--- src/rtl/instr_mem_loadable.sv ---
// ============================================================================
// instr_mem_loadable: byte-addressed instruction store, zero-filled after reset,
// byte-loadable, serving registered little-endian multi-byte fetches. Rev 1.0
// ============================================================================
`default_nettype none

module instr_mem_loadable #(
  parameter int ADDR_W      = 8,
  parameter int INSTR_BYTES = 2,
  parameter bit ALIGN_CHECK = 1'b1
) (
  input  logic                     clk,
  input  logic                     reset,
  input  logic                     fetch_req,
  input  logic [ADDR_W-1:0]        fetch_addr,
  output logic [8*INSTR_BYTES-1:0] fetch_data,
  output logic                     fetch_valid,
  output logic                     fetch_misalign,
  input  logic                     load_en,
  input  logic                     wr_en,
  input  logic [ADDR_W-1:0]        wr_addr,
  input  logic [7:0]               wr_data,
  output logic                     busy
);

  localparam int                DEPTH        = 2**ADDR_W;
  localparam logic [ADDR_W-1:0] c_LAST_ADDR  = ADDR_W'(DEPTH - 1);
  localparam logic [ADDR_W-1:0] c_ALIGN_MASK = ADDR_W'(INSTR_BYTES - 1);

  typedef enum logic [1:0] {
    S_CLEAR = 2'd0,
    S_RUN   = 2'd1,
    S_LOAD  = 2'd2
  } state_t;

  state_t                   r_state;
  logic [ADDR_W-1:0]        r_cnt;
  logic [7:0]               r_mem [DEPTH];
  logic [8*INSTR_BYTES-1:0] w_word;
  logic                     w_misalign;

  // Byte addresses wrap naturally through ADDR_W-bit addition.
  for (genvar i = 0; i < INSTR_BYTES; i++) begin : g_bytes
    assign w_word[8*i +: 8] = r_mem[fetch_addr + ADDR_W'(i)];
  end

  if (ALIGN_CHECK) begin : g_align
    assign w_misalign = |(fetch_addr & c_ALIGN_MASK);
  end else begin : g_noalign
    assign w_misalign = 1'b0;
  end

  always_ff @(posedge clk or posedge reset) begin
    if (reset) begin
      r_state        <= S_CLEAR;
      r_cnt          <= '0;
      busy           <= 1'b1;
      fetch_data     <= '0;
      fetch_valid    <= 1'b0;
      fetch_misalign <= 1'b0;
    end else begin
      fetch_valid <= 1'b0;
      case (r_state)
        S_CLEAR: begin
          r_cnt <= r_cnt + ADDR_W'(1);
          if (r_cnt == c_LAST_ADDR) begin
            r_state <= S_RUN;
            busy    <= 1'b0;
          end
        end
        S_RUN: begin
          if (load_en) begin
            r_state <= S_LOAD;
            busy    <= 1'b1;
          end
          if (fetch_req) begin
            fetch_valid    <= 1'b1;
            fetch_data     <= w_word;
            fetch_misalign <= w_misalign;
          end
        end
        S_LOAD: begin
          if (!load_en) begin
            r_state <= S_RUN;
            busy    <= 1'b0;
          end
        end
        default: begin
          r_state <= S_CLEAR;
          r_cnt   <= '0;
          busy    <= 1'b1;
        end
      endcase
    end
  end

  // Storage has no reset; the CLEAR sweep is what zeroes it.
  always_ff @(posedge clk) begin
    if (r_state == S_CLEAR) begin
      r_mem[r_cnt] <= 8'h00;
    end else if (r_state == S_LOAD && wr_en) begin
      r_mem[wr_addr] <= wr_data;
    end
  end

endmodule

`default_nettype wire
--- config.mk ---
export PLATFORM = asap7
export DESIGN_NAME = instr_mem_loadable
export DESIGN_NICKNAME = d
export VERILOG_FILES = /design/src/rtl/instr_mem_loadable.sv
export SDC_FILE = /design/constraint.sdc
export NUM_CORES = 2
export LEC_CHECK = 0
export BUFFER_PORTS_ARGS = -buffer_cell BUFx2_ASAP7_75t_R
export CELL_PAD_IN_SITES_DETAIL_PLACEMENT = 1
export CELL_PAD_IN_SITES_GLOBAL_PLACEMENT = 1
export CORE_ASPECT_RATIO = 1.4
export CORE_MARGIN = 2.5
export CORE_UTILIZATION = 25
export CORNER = WC
export DETAILED_ROUTE_END_ITERATION = 10
export PLACE_DENSITY = 0.43
export SLEW_MARGIN = 25
export SYNTH_ARGS = -nofsm -noshare
export SYNTH_HDL_FRONTEND = slang
export SYNTH_SLANG_ARGS = --single-unit
--- constraint.sdc ---
# times in ps, capacitances in fF
create_clock -name clk -period 845 [get_ports clk]
set_input_delay 0 -clock clk [delete_from_list [all_inputs] [get_ports clk]]
set_output_delay 0 -clock clk [all_outputs]
set_load 1 [all_outputs]
--- asap7_excerpts/config.mk ---
# From asap7/config.mk (excerpt)
# A value set with ?= is a default, which the design's own settings replace.
export DONT_USE_CELLS          = *x1p*_ASAP7* *xp*_ASAP7*
export DONT_USE_CELLS          += SDF* ICG*
export PLACE_DENSITY ?= 0.60
export MIN_ROUTING_LAYER       ?= M2
export MIN_CLK_ROUTING_LAYER   ?= M4
export MAX_ROUTING_LAYER       ?= M7
--- asap7_excerpts/tech.lef ---
# From asap7/lef/asap7_tech_1x_201209.lef (excerpt)
LAYER M2
  TYPE ROUTING ;
  DIRECTION HORIZONTAL ;
  WIDTH 0.018 ;
  PITCH 0.045 0.036 ;
END M2
LAYER M3
  TYPE ROUTING ;
  DIRECTION VERTICAL ;
  PITCH 0.036 ;
  WIDTH 0.018 ;
END M3
LAYER M4
  TYPE ROUTING ;
  DIRECTION HORIZONTAL ;
  PITCH 0.048 ;
  WIDTH 0.024 ;
END M4
LAYER M5
  TYPE ROUTING ;
  DIRECTION VERTICAL ;
  PITCH 0.048 ;
  WIDTH 0.024 ;
END M5
LAYER M6
  TYPE ROUTING ;
  DIRECTION HORIZONTAL ;
  PITCH 0.064 ;
  WIDTH 0.032 ;
END M6
LAYER M7
  TYPE ROUTING ;
  DIRECTION VERTICAL ;
  PITCH 0.064 ;
  WIDTH 0.032 ;
  TYPE ROUTING ;
  DIRECTION VERTICAL ;
END M7
# From asap7/lef/asap7sc7p5t_28_R_1x_220121a.lef (excerpt)
SITE asap7sc7p5t
  CLASS CORE ;
  SIZE 0.054 BY 0.270 ;
END asap7sc7p5t
--- asap7_excerpts/setRC.tcl ---
# From asap7/setRC.tcl (excerpt)
# Resistance in kohm and capacitance in fF, per um of wire. Final timing uses extracted values instead.
set_layer_rc -layer M2 -resistance 4.62311E-02 -capacitance 1.84542E-01
set_layer_rc -layer M3 -resistance 3.63251E-02 -capacitance 1.53955E-01
set_layer_rc -layer M4 -resistance 2.03083E-02 -capacitance 1.89434E-01
set_layer_rc -layer M5 -resistance 1.93005E-02 -capacitance 1.71593E-01
set_layer_rc -layer M6 -resistance 1.18619E-02 -capacitance 1.76146E-01
set_layer_rc -layer M7 -resistance 1.25311E-02 -capacitance 1.47030E-01
set_wire_rc -signal -resistance 3.23151E-02 -capacitance 1.73323E-01
set_wire_rc -clock -resistance 5.13971E-02 -capacitance 1.44549E-01
--- asap7_excerpts/cells.lib ---
/* Excerpt of the cell library that the flow read, with its values unchanged. Cells: for some kinds
   of gate, the type with the most instances after synthesis. It also covers part of the worst setup
   path after layout. Some of that path's arcs have their delay table, with only the index points
   near the path's slews and loads. All files have the units and conditions of the first. Other
   cells, attributes and tables are omitted. */
/* asap7/lib/NLDM/asap7sc7p5t_AO_RVT_SS_nldm_211120.lib.gz */
library (asap7sc7p5t_AO_RVT_SS_nldm_211120) {
  delay_model : table_lookup;
  capacitive_load_unit (1,ff);
  leakage_power_unit : "1pW";
  time_unit : "1ps";
  voltage_unit : "1V";
  nom_temperature : 100;
  nom_voltage : 0.63;
  operating_conditions (PVT_0P63V_100C) {
    process : 1;
    temperature : 100;
    voltage : 0.63;
  }
  lu_table_template (delay_template_7x7_x1) {
    variable_1 : input_net_transition;
    variable_2 : total_output_net_capacitance;
  }
  cell (AO21x1_ASAP7_75t_R) {
    area : 0.08748;
    leakage_power () {
      value : 1595.57;
    }
    pin (Y) {
      direction : output;
      function : "(A1 * A2) + (B)";
      max_capacitance : 46.08;
    }
    pin (A1) {
      direction : input;
      capacitance : 0.514506;
    }
    pin (A2) {
      direction : input;
      capacitance : 0.528252;
    }
    pin (B) {
      direction : input;
      capacitance : 0.529141;
    }
  }
  cell (AO21x2_ASAP7_75t_R) {
    area : 0.10206;
    pin (Y) {
      direction : output;
      function : "(A1 * A2) + (B)";
      max_capacitance : 92.16;
      timing () {
        related_pin : "A2";
        timing_sense : positive_unate;
        timing_type : combinational;
        cell_fall (delay_template_7x7_x1) {
          index_1 ("40, 80, 160");
          index_2 ("5.76, 11.52, 23.04");
          values ( \
            "59.7023, 74.8149, 103.233", \
            "70.7593, 85.997, 114.443", \
            "84.945, 100.581, 129.29" \
          );
        }
      }
    }
    pin (A1) {
      direction : input;
      capacitance : 0.514953;
    }
    pin (A2) {
      direction : input;
      capacitance : 0.529686;
    }
    pin (B) {
      direction : input;
      capacitance : 0.530288;
    }
  }
}
/* asap7/lib/NLDM/asap7sc7p5t_INVBUF_RVT_SS_nldm_220122.lib.gz */
library (asap7sc7p5t_INVBUF_RVT_SS_nldm_211120) {
  lu_table_template (delay_template_7x7_x1) {
    variable_1 : input_net_transition;
    variable_2 : total_output_net_capacitance;
  }
  cell (BUFx2_ASAP7_75t_R) {
    area : 0.0729;
    pin (Y) {
      direction : output;
      function : "A";
      max_capacitance : 92.16;
      timing () {
        related_pin : "A";
        timing_sense : positive_unate;
        timing_type : combinational;
        cell_rise (delay_template_7x7_x1) {
          index_1 ("40, 80, 160");
          index_2 ("5.76, 11.52, 23.04");
          values ( \
            "51.6744, 70.2806, 107.291", \
            "62.1418, 80.8792, 117.768", \
            "76.5867, 95.437, 132.318" \
          );
        }
      }
    }
    pin (A) {
      direction : input;
      capacitance : 0.5065;
    }
  }
  cell (INVx8_ASAP7_75t_R) {
    area : 0.1458;
    pin (Y) {
      direction : output;
      function : "!A";
      max_capacitance : 368.64;
      timing () {
        related_pin : "A";
        timing_sense : negative_unate;
        timing_type : combinational;
        cell_fall (delay_template_7x7_x1) {
          index_1 ("80, 160");
          index_2 ("5.76, 11.52");
          values ( \
            "23.4392, 31.5586", \
            "31.3993, 42.6772" \
          );
        }
      }
    }
    pin (A) {
      direction : input;
      capacitance : 4.27389;
    }
  }
}
/* asap7/lib/NLDM/asap7sc7p5t_SEQ_RVT_SS_nldm_220123.lib */
library (asap7sc7p5t_SEQ_RVT_SS_nldm_220123) {
  lu_table_template (delay_template_7x7) {
    variable_1 : input_net_transition;
    variable_2 : total_output_net_capacitance;
  }
  cell (DFFASRHQNx1_ASAP7_75t_R) {
    area : 0.37908;
    pin (QN) {
      direction : output;
      function : "IQN";
      max_capacitance : 46.08;
      timing () {
        related_pin : "CLK";
        timing_sense : non_unate;
        timing_type : rising_edge;
        cell_rise (delay_template_7x7) {
          index_1 ("10, 20, 40, 80");
          index_2 ("1.44, 2.88, 5.76");
          values ( \
            "85.3986, 98.8772, 121.191", \
            "89.1247, 102.605, 124.919", \
            "96.0466, 109.524, 131.846", \
            "106.946, 120.426, 142.748" \
          );
        }
      }
    }
    pin (CLK) {
      direction : input;
      capacitance : 0.433982;
    }
    pin (D) {
      direction : input;
      capacitance : 0.527811;
    }
    pin (RESETN) {
      direction : input;
      capacitance : 0.704025;
    }
    pin (SETN) {
      direction : input;
      capacitance : 1.02641;
    }
    ff (IQN,IQNN) {
      clear : "!SETN";
      clocked_on : "CLK";
      next_state : "!D";
      preset : "!RESETN";
    }
  }
  cell (DFFHQNx1_ASAP7_75t_R) {
    area : 0.2916;
    leakage_power () {
      value : 3148.24;
    }
    pin (QN) {
      direction : output;
      function : "IQN";
      max_capacitance : 46.08;
    }
    pin (CLK) {
      direction : input;
      capacitance : 0.446638;
    }
    pin (D) {
      direction : input;
      capacitance : 0.524726;
    }
    ff (IQN,IQNN) {
      clocked_on : "CLK";
      next_state : "!D";
    }
  }
}
/* asap7/lib/NLDM/asap7sc7p5t_SIMPLE_RVT_SS_nldm_211120.lib.gz */
library (asap7sc7p5t_SIMPLE_RVT_SS_nldm_211120) {
  lu_table_template (delay_template_7x7_x1) {
    variable_1 : input_net_transition;
    variable_2 : total_output_net_capacitance;
  }
  cell (NAND2x1_ASAP7_75t_R) {
    area : 0.08748;
    pin (Y) {
      direction : output;
      function : "(!A) + (!B)";
      max_capacitance : 46.08;
      timing () {
        related_pin : "A";
        timing_sense : negative_unate;
        timing_type : combinational;
        cell_rise (delay_template_7x7_x1) {
          index_1 ("20, 40, 80, 160");
          index_2 ("5.76, 11.52");
          values ( \
            "53.1347, 90.0094", \
            "60.3528, 97.3364", \
            "75.6876, 112.783", \
            "102.907, 143.096" \
          );
        }
      }
    }
    pin (A) {
      direction : input;
      capacitance : 0.924899;
    }
    pin (B) {
      direction : input;
      capacitance : 0.924444;
    }
  }
  cell (NOR2x1_ASAP7_75t_R) {
    area : 0.08748;
    leakage_power () {
      value : 1352.53;
    }
    pin (Y) {
      direction : output;
      function : "(!A * !B)";
      max_capacitance : 46.08;
      timing () {
        related_pin : "B";
        timing_sense : negative_unate;
        timing_type : combinational;
        cell_rise (delay_template_7x7_x1) {
          index_1 ("80, 160");
          index_2 ("0.72, 1.44");
          values ( \
            "25.4163, 33.7926", \
            "30.898, 42.3245" \
          );
        }
      }
    }
    pin (A) {
      direction : input;
      capacitance : 0.940205;
    }
    pin (B) {
      direction : input;
      capacitance : 0.955654;
    }
  }
  cell (OR2x2_ASAP7_75t_R) {
    area : 0.08748;
    pin (Y) {
      direction : output;
      function : "(A) + (B)";
      max_capacitance : 92.16;
      timing () {
        related_pin : "B";
        timing_sense : positive_unate;
        timing_type : combinational;
        cell_rise (delay_template_7x7_x1) {
          index_1 ("80, 160, 320");
          index_2 ("11.52, 23.04");
          values ( \
            "82.4349, 119.247", \
            "97.7173, 134.68", \
            "119.657, 156.836" \
          );
        }
      }
    }
    pin (A) {
      direction : input;
      capacitance : 0.473034;
    }
    pin (B) {
      direction : input;
      capacitance : 0.486821;
    }
  }
}
### The excerpt's cells in the synthesized netlist

Cells by type:

| cell | count | total area (um^2) |
|---|---|---|
| AO21x1 | 2296 | 200.854 |
| DFFHQNx1 | 2048 | 597.197 |
| NOR2x1 | 1279 | 111.887 |
| BUFx2 | 1072 | 78.149 |
| NAND2x1 | 998 | 87.305 |
| AO21x2 | 126 | 12.860 |
| OR2x2 | 96 | 8.398 |
| DFFASRHQNx1 | 29 | 10.993 |
| INVx8 | 1 | 0.146 |
| other types (42) | 5226 | 550.847 |
| total | 13171 | 1658.635 |

### Cell delays on the worst setup path of the routed design

With extracted wires. A load is pins plus wire; the timer also models wire resistance, so a delay can differ from the table's value at that load.

| launch | value |
|---|---|
| path type | flip-flop to flip-flop |
| launch clock arrival | 178.7 ps |

Arcs:

| cell | arc | transitions | wire delay to the input (ps) | input transition (ps) | load (fF) | cell delay (ps) | output arrival (ps) |
|---|---|---|---|---|---|---|---|
| DFFASRHQNx1 | CLK->QN | rise->rise | 0.0 | 21.7 | 4.88 | 118.5 | 297.3 |
| INVx8 | A->Y | rise->fall | 0.3 | 92.5 | 5.63 | 24.1 | 321.7 |
| OR3x2 | B->Y | fall->fall | 1.3 | 27.8 | 11.68 | 89.6 | 412.7 |
| BUFx3 | A->Y | fall->fall | 5.3 | 79.6 | 13.68 | 69.4 | 487.4 |
| AO21x2 | A2->Y | fall->fall | 3.1 | 57.9 | 7.30 | 68.1 | 558.5 |
| NAND2x1 | A->Y | fall->rise | 0.9 | 50.6 | 9.58 | 87.1 | 646.5 |
| OR2x2 | B->Y | rise->rise | 0.5 | 155.6 | 15.48 | 102.7 | 749.7 |
| BUFx2 | A->Y | rise->rise | 2.8 | 129.0 | 8.50 | 77.7 | 830.2 |
| NOR2x2 | A->Y | rise->fall | 5.0 | 73.8 | 17.44 | 71.8 | 907.1 |
| NOR2x1 | B->Y | fall->rise | 12.8 | 132.3 | 0.67 | 28.3 | 948.1 |
| AO21x2 | B->Y | rise->rise | 0.1 | 40.6 | 0.57 | 31.3 | 979.4 |

| at the end point | value |
|---|---|
| arrival time | 979.5 ps |
| data required time | 999.2 ps |
| path slack | 19.7 ps |

==> results.sh <==
export IMPL_status="completed"
export IMPL_die_area_sq_mm=0.007486
export IMPL_clock_skew_ps=12.77
export IMPL_crit_required_ps=999
export IMPL_via_per_inst=9.400
export IMPL_m3WireLength_um=37430
export IMPL_cts_tree="done"
export IMPL_wl_m2_um=26740
export IMPL_power_density_mw_per_mm2=3107
export IMPL_reg2reg_slack_ps=20
export IMPL_clk_path_buf_depth=4
export IMPL_r2r_cells=10
export IMPL_drt_iter0_markers=2992
export IMPL_max_freq_ghz=1.212
export IMPL_synth_seq_area_share_pct=36.67
export IMPL_path_clk_slew_ps=22
export IMPL_clk_latency_ps=179
export IMPL_critPathArrivalTime_ps=979
export IMPL_core_sq_mm=0.006613
export IMPL_period_needed_ps=825.3
export IMPL_rr_startpoint="r_state[0]"
export IMPL_fin_cells=14020
export IMPL_synth_main_ff_cell="DFFHQNx1"
export IMPL_synth_seq_cells=2077
export IMPL_postCtsSetupBuffers=0
export IMPL_p_comb_share_pct=11.4
export IMPL_cap_violations=0
export IMPL_layout_common_cells="AO21x1 (2,296), DFFHQNx1 (2,048), NOR2x1 (1,279)"
export IMPL_dp_cells=13670
export IMPL_rr_endpoint="r_mem[20][5]"
export IMPL_slew_viol_final=0
export IMPL_crit_path_start="r_state[0]"
export IMPL_grt_use_total_pct=10.74
export IMPL_first_pass_iters=8
export IMPL_avgSynthCellArea_sq_um=0.1259
export IMPL_power_frac_seq_pct=42.4
export IMPL_end_kind="register"
export IMPL_cts_htree_levels=4
export IMPL_tightest_slew_ps=242.9
export IMPL_dp_hpwl_um=49300
export IMPL_rows=356
export IMPL_layout_commonest_cell="AO21x1"
export IMPL_fin_nets=12870
export IMPL_timing_hold_ws_ps=42.66
export IMPL_m4_length_um=4422
export IMPL_grt_pass1_vias=113800
export IMPL_netSwitchingFraction_pct=24.02
export IMPL_hold_viol_final=0
export IMPL_synthCells=13170
export IMPL_drive_above_1_share_pct=33.61
export IMPL_ir_drop_v=0.001947
export IMPL_netlist_area_sq_mm=0.001659
export IMPL_wl_um=70480
export IMPL_grt_max_degree=79
export IMPL_wl_per_cell_um=5.028
export IMPL_critical_path_class="register to register"
export IMPL_die_x_um=73.84
export IMPL_p_int_mw=4.089
export IMPL_min_path_type="primary input to asynchronous set/reset pin"
export IMPL_cp_start_kind="register"
export IMPL_place_port_buffers=47
export IMPL_num_vias=131800
export IMPL_synthArstFlopShare_pct=1.396
export IMPL_clkPwrFrac_pct=46.2
export IMPL_max_slew_margin_pct=24.08
export IMPL_power_leakage_nw=23820
export IMPL_die_y_um=101.4
export IMPL_cts_buffers=138
export IMPL_period_share_pct=97.67
export IMPL_io_pins=48
export IMPL_setup_violations_final=0
export IMPL_grt_setup_unrepaired="false"
export IMPL_overflow=0
export IMPL_grt_pass1_wl_um=92530
export IMPL_synth_cell_types=51
export IMPL_num_antenna_cells=0
export IMPL_drc_errors=0
export IMPL_power_switching_mw=1.300
export IMPL_path_max_fanout=16
export IMPL_place_congestion=0.5951
export IMPL_syn_to_final_growth_pct=5.030
export IMPL_root_buffer="BUFx24"
export IMPL_antenna_left=0
export IMPL_start_util_pct=25.08
export IMPL_cts_sinks=2077
export IMPL_endpoint="r_mem[20][5]"
export IMPL_ys_warn_count=1
==> worst min path at each step <==
stage | start | endpoint | slack [ps] | cells after the start
2_1_floorplan | load_en | r_state[1] | 3 | 1
3_3_place_gp | load_en | r_state[1] | 37 | 2
3_5_place_dp | load_en | r_state[1] | 37 | 2
4_1_cts | wr_data[3] | r_mem[113][3] | 1 | 7
5_1_grt | wr_data[3] | r_mem[113][3] | 31 | 7
6_report | reset | r_cnt[0] | 43 | 8
==> logic make-up (layout without fill, tap and decap cells) <==
family	after synthesis	count (layout)	share of synthesized area (%)
other	1	29	0.002637
buffers and inverters	1613	1363	7.276
DFF	2077	2077	36.67
AOI/OAI and AO/OA	5049	5049	31.83
and+or+nand+nor	4418	4418	24.10
xor gates and xnor gates	13	13	0.1257
==> timing repair <==
| item | 4_1_cts | 5_1_grt |
|---|---|---|
| setup endpoints to repair | 0 | 23 |
| resized for setup | 0 | 2 |
| hold endpoints to repair | 1499 | 0 |
| hold buffers | 82 | 0 |
==> worst max-delay path: stages, from the launching register on <==
cell,delay [ps]
DFFASRHQNx1,119
INVx8,24
OR3x2,90
BUFx3,69
AO21x2,68
NAND2x1,87
OR2x2,103
BUFx2,78
NOR2x2,72
NOR2x1,28
AO21x2,31
==> layer usage <==
| metal | vias up | GRT usage [%] | share of wire [%] |
|---|---|---|---|
| M7 | - | 0.009494 | 0.0099 |
| M6 | 4 | 0 | 0.0028 |
| M5 | 6 | 1.883 | 2.7 |
| M4 | 558 | 1.924 | 6.3 |
| M3 | 6585 | 24.61 | 53 |
| M2 | 79140 | 23.00 | 38 |
| M1 | 45480 | - | - |
==> state kept, by name, indices dropped and copies added (netlist names) <==
| register | count |
|---|---|
| r_mem | 2048 |
| fetch_misalign | 1 |
| fetch_valid | 1 |
| busy | 1 |
| r_state | 2 |
| r_cnt | 8 |
| fetch_data | 16 |
==> per-stage QoR <==
step | instance area [sq um] | total power [mW] | worst slack (ps) | TNS (ps) | util, %
finish | 1742 | 5.413 | 19.68 | 0 | 26.34
global route | 1742 | 5.526 | 0.6225 | 0 | 26.34
CTS | 1738 | 5.436 | 6.313 | 0 | 26.28
detailed placement | 1654 | 2.978 | -20.14 | -20.14 | 25.01
global placement | 1651 | 2.976 | -10.61 | -15.24 | 24.96
floorplan | 1660 | 2.789 | 204.6 | 0 | -
==> power by group through the flow <==
stage	Sequential [mW]	Clock, mW	Combinational, mW
5_1_grt	2.29	2.60	0.635
3_5_place_dp	2.37	0	0.608
3_3_place_gp	2.37	0	0.606
2_1_floorplan	2.37	0	0.419
4_1_cts	2.30	2.53	0.614
6_report	2.30	2.50	0.616
==> area by class of cell <==
type / instances / area, sq um
Fill cell: 32620 / 4871
Multi-Input combinational cell: 9480 / 929.8
Sequential cell: 2077 / 608.2
Timing Repair Buffer: 819 / 79.68
Clock buffer: 205 / 73.47
Tap cell: 1070 / 31.20
Inverter: 298 / 13.47
Clock inverter: 41 / 4.972
Tie cell: 29 / 1.268
==> synthesized netlist by cell type (all sizes together), types with 3 or more instances <==
| cell | instances | area (sq um) |
|---|---|---|
| AND5 | 3 | 0.3499 |
| BUF | 1315 | 107.5 |
| AO32 | 78 | 9.098 |
| AO21 | 2422 | 213.7 |
| AND3 | 335 | 29.31 |
| OA211 | 594 | 69.28 |
| OA31 | 9 | 1.968 |
| OA222 | 27 | 4.724 |
| DFFHQN | 2048 | 597.2 |
| NOR2 | 1409 | 130.8 |
| AOI221 | 6 | 1.225 |
| INV | 298 | 13.17 |
| AOI21 | 55 | 6.415 |
| OR4 | 37 | 3.776 |
| AO22 | 18 | 2.362 |
| AND4 | 88 | 8.981 |
| OR3 | 599 | 52.42 |
| DFFASRHQN | 29 | 10.99 |
| AO221 | 309 | 45.05 |
| OA33 | 27 | 3.937 |
| NAND2 | 1046 | 94.30 |
| OR5 | 4 | 0.4666 |
| OAI22 | 10 | 1.458 |
| AOI211 | 47 | 8.223 |
| OAI21 | 25 | 2.916 |
| OR2 | 96 | 8.398 |
| XNOR2 | 13 | 2.085 |
| AOI22 | 13 | 1.895 |
| OA22 | 173 | 25.22 |
| AND2 | 797 | 70.07 |
| OA21 | 1194 | 121.9 |
| OA221 | 25 | 5.832 |
| AO33 | 13 | 1.895 |
| NOR3 | 3 | 0.4811 |
No activity file was read; power rests on OpenSTA's default activity.
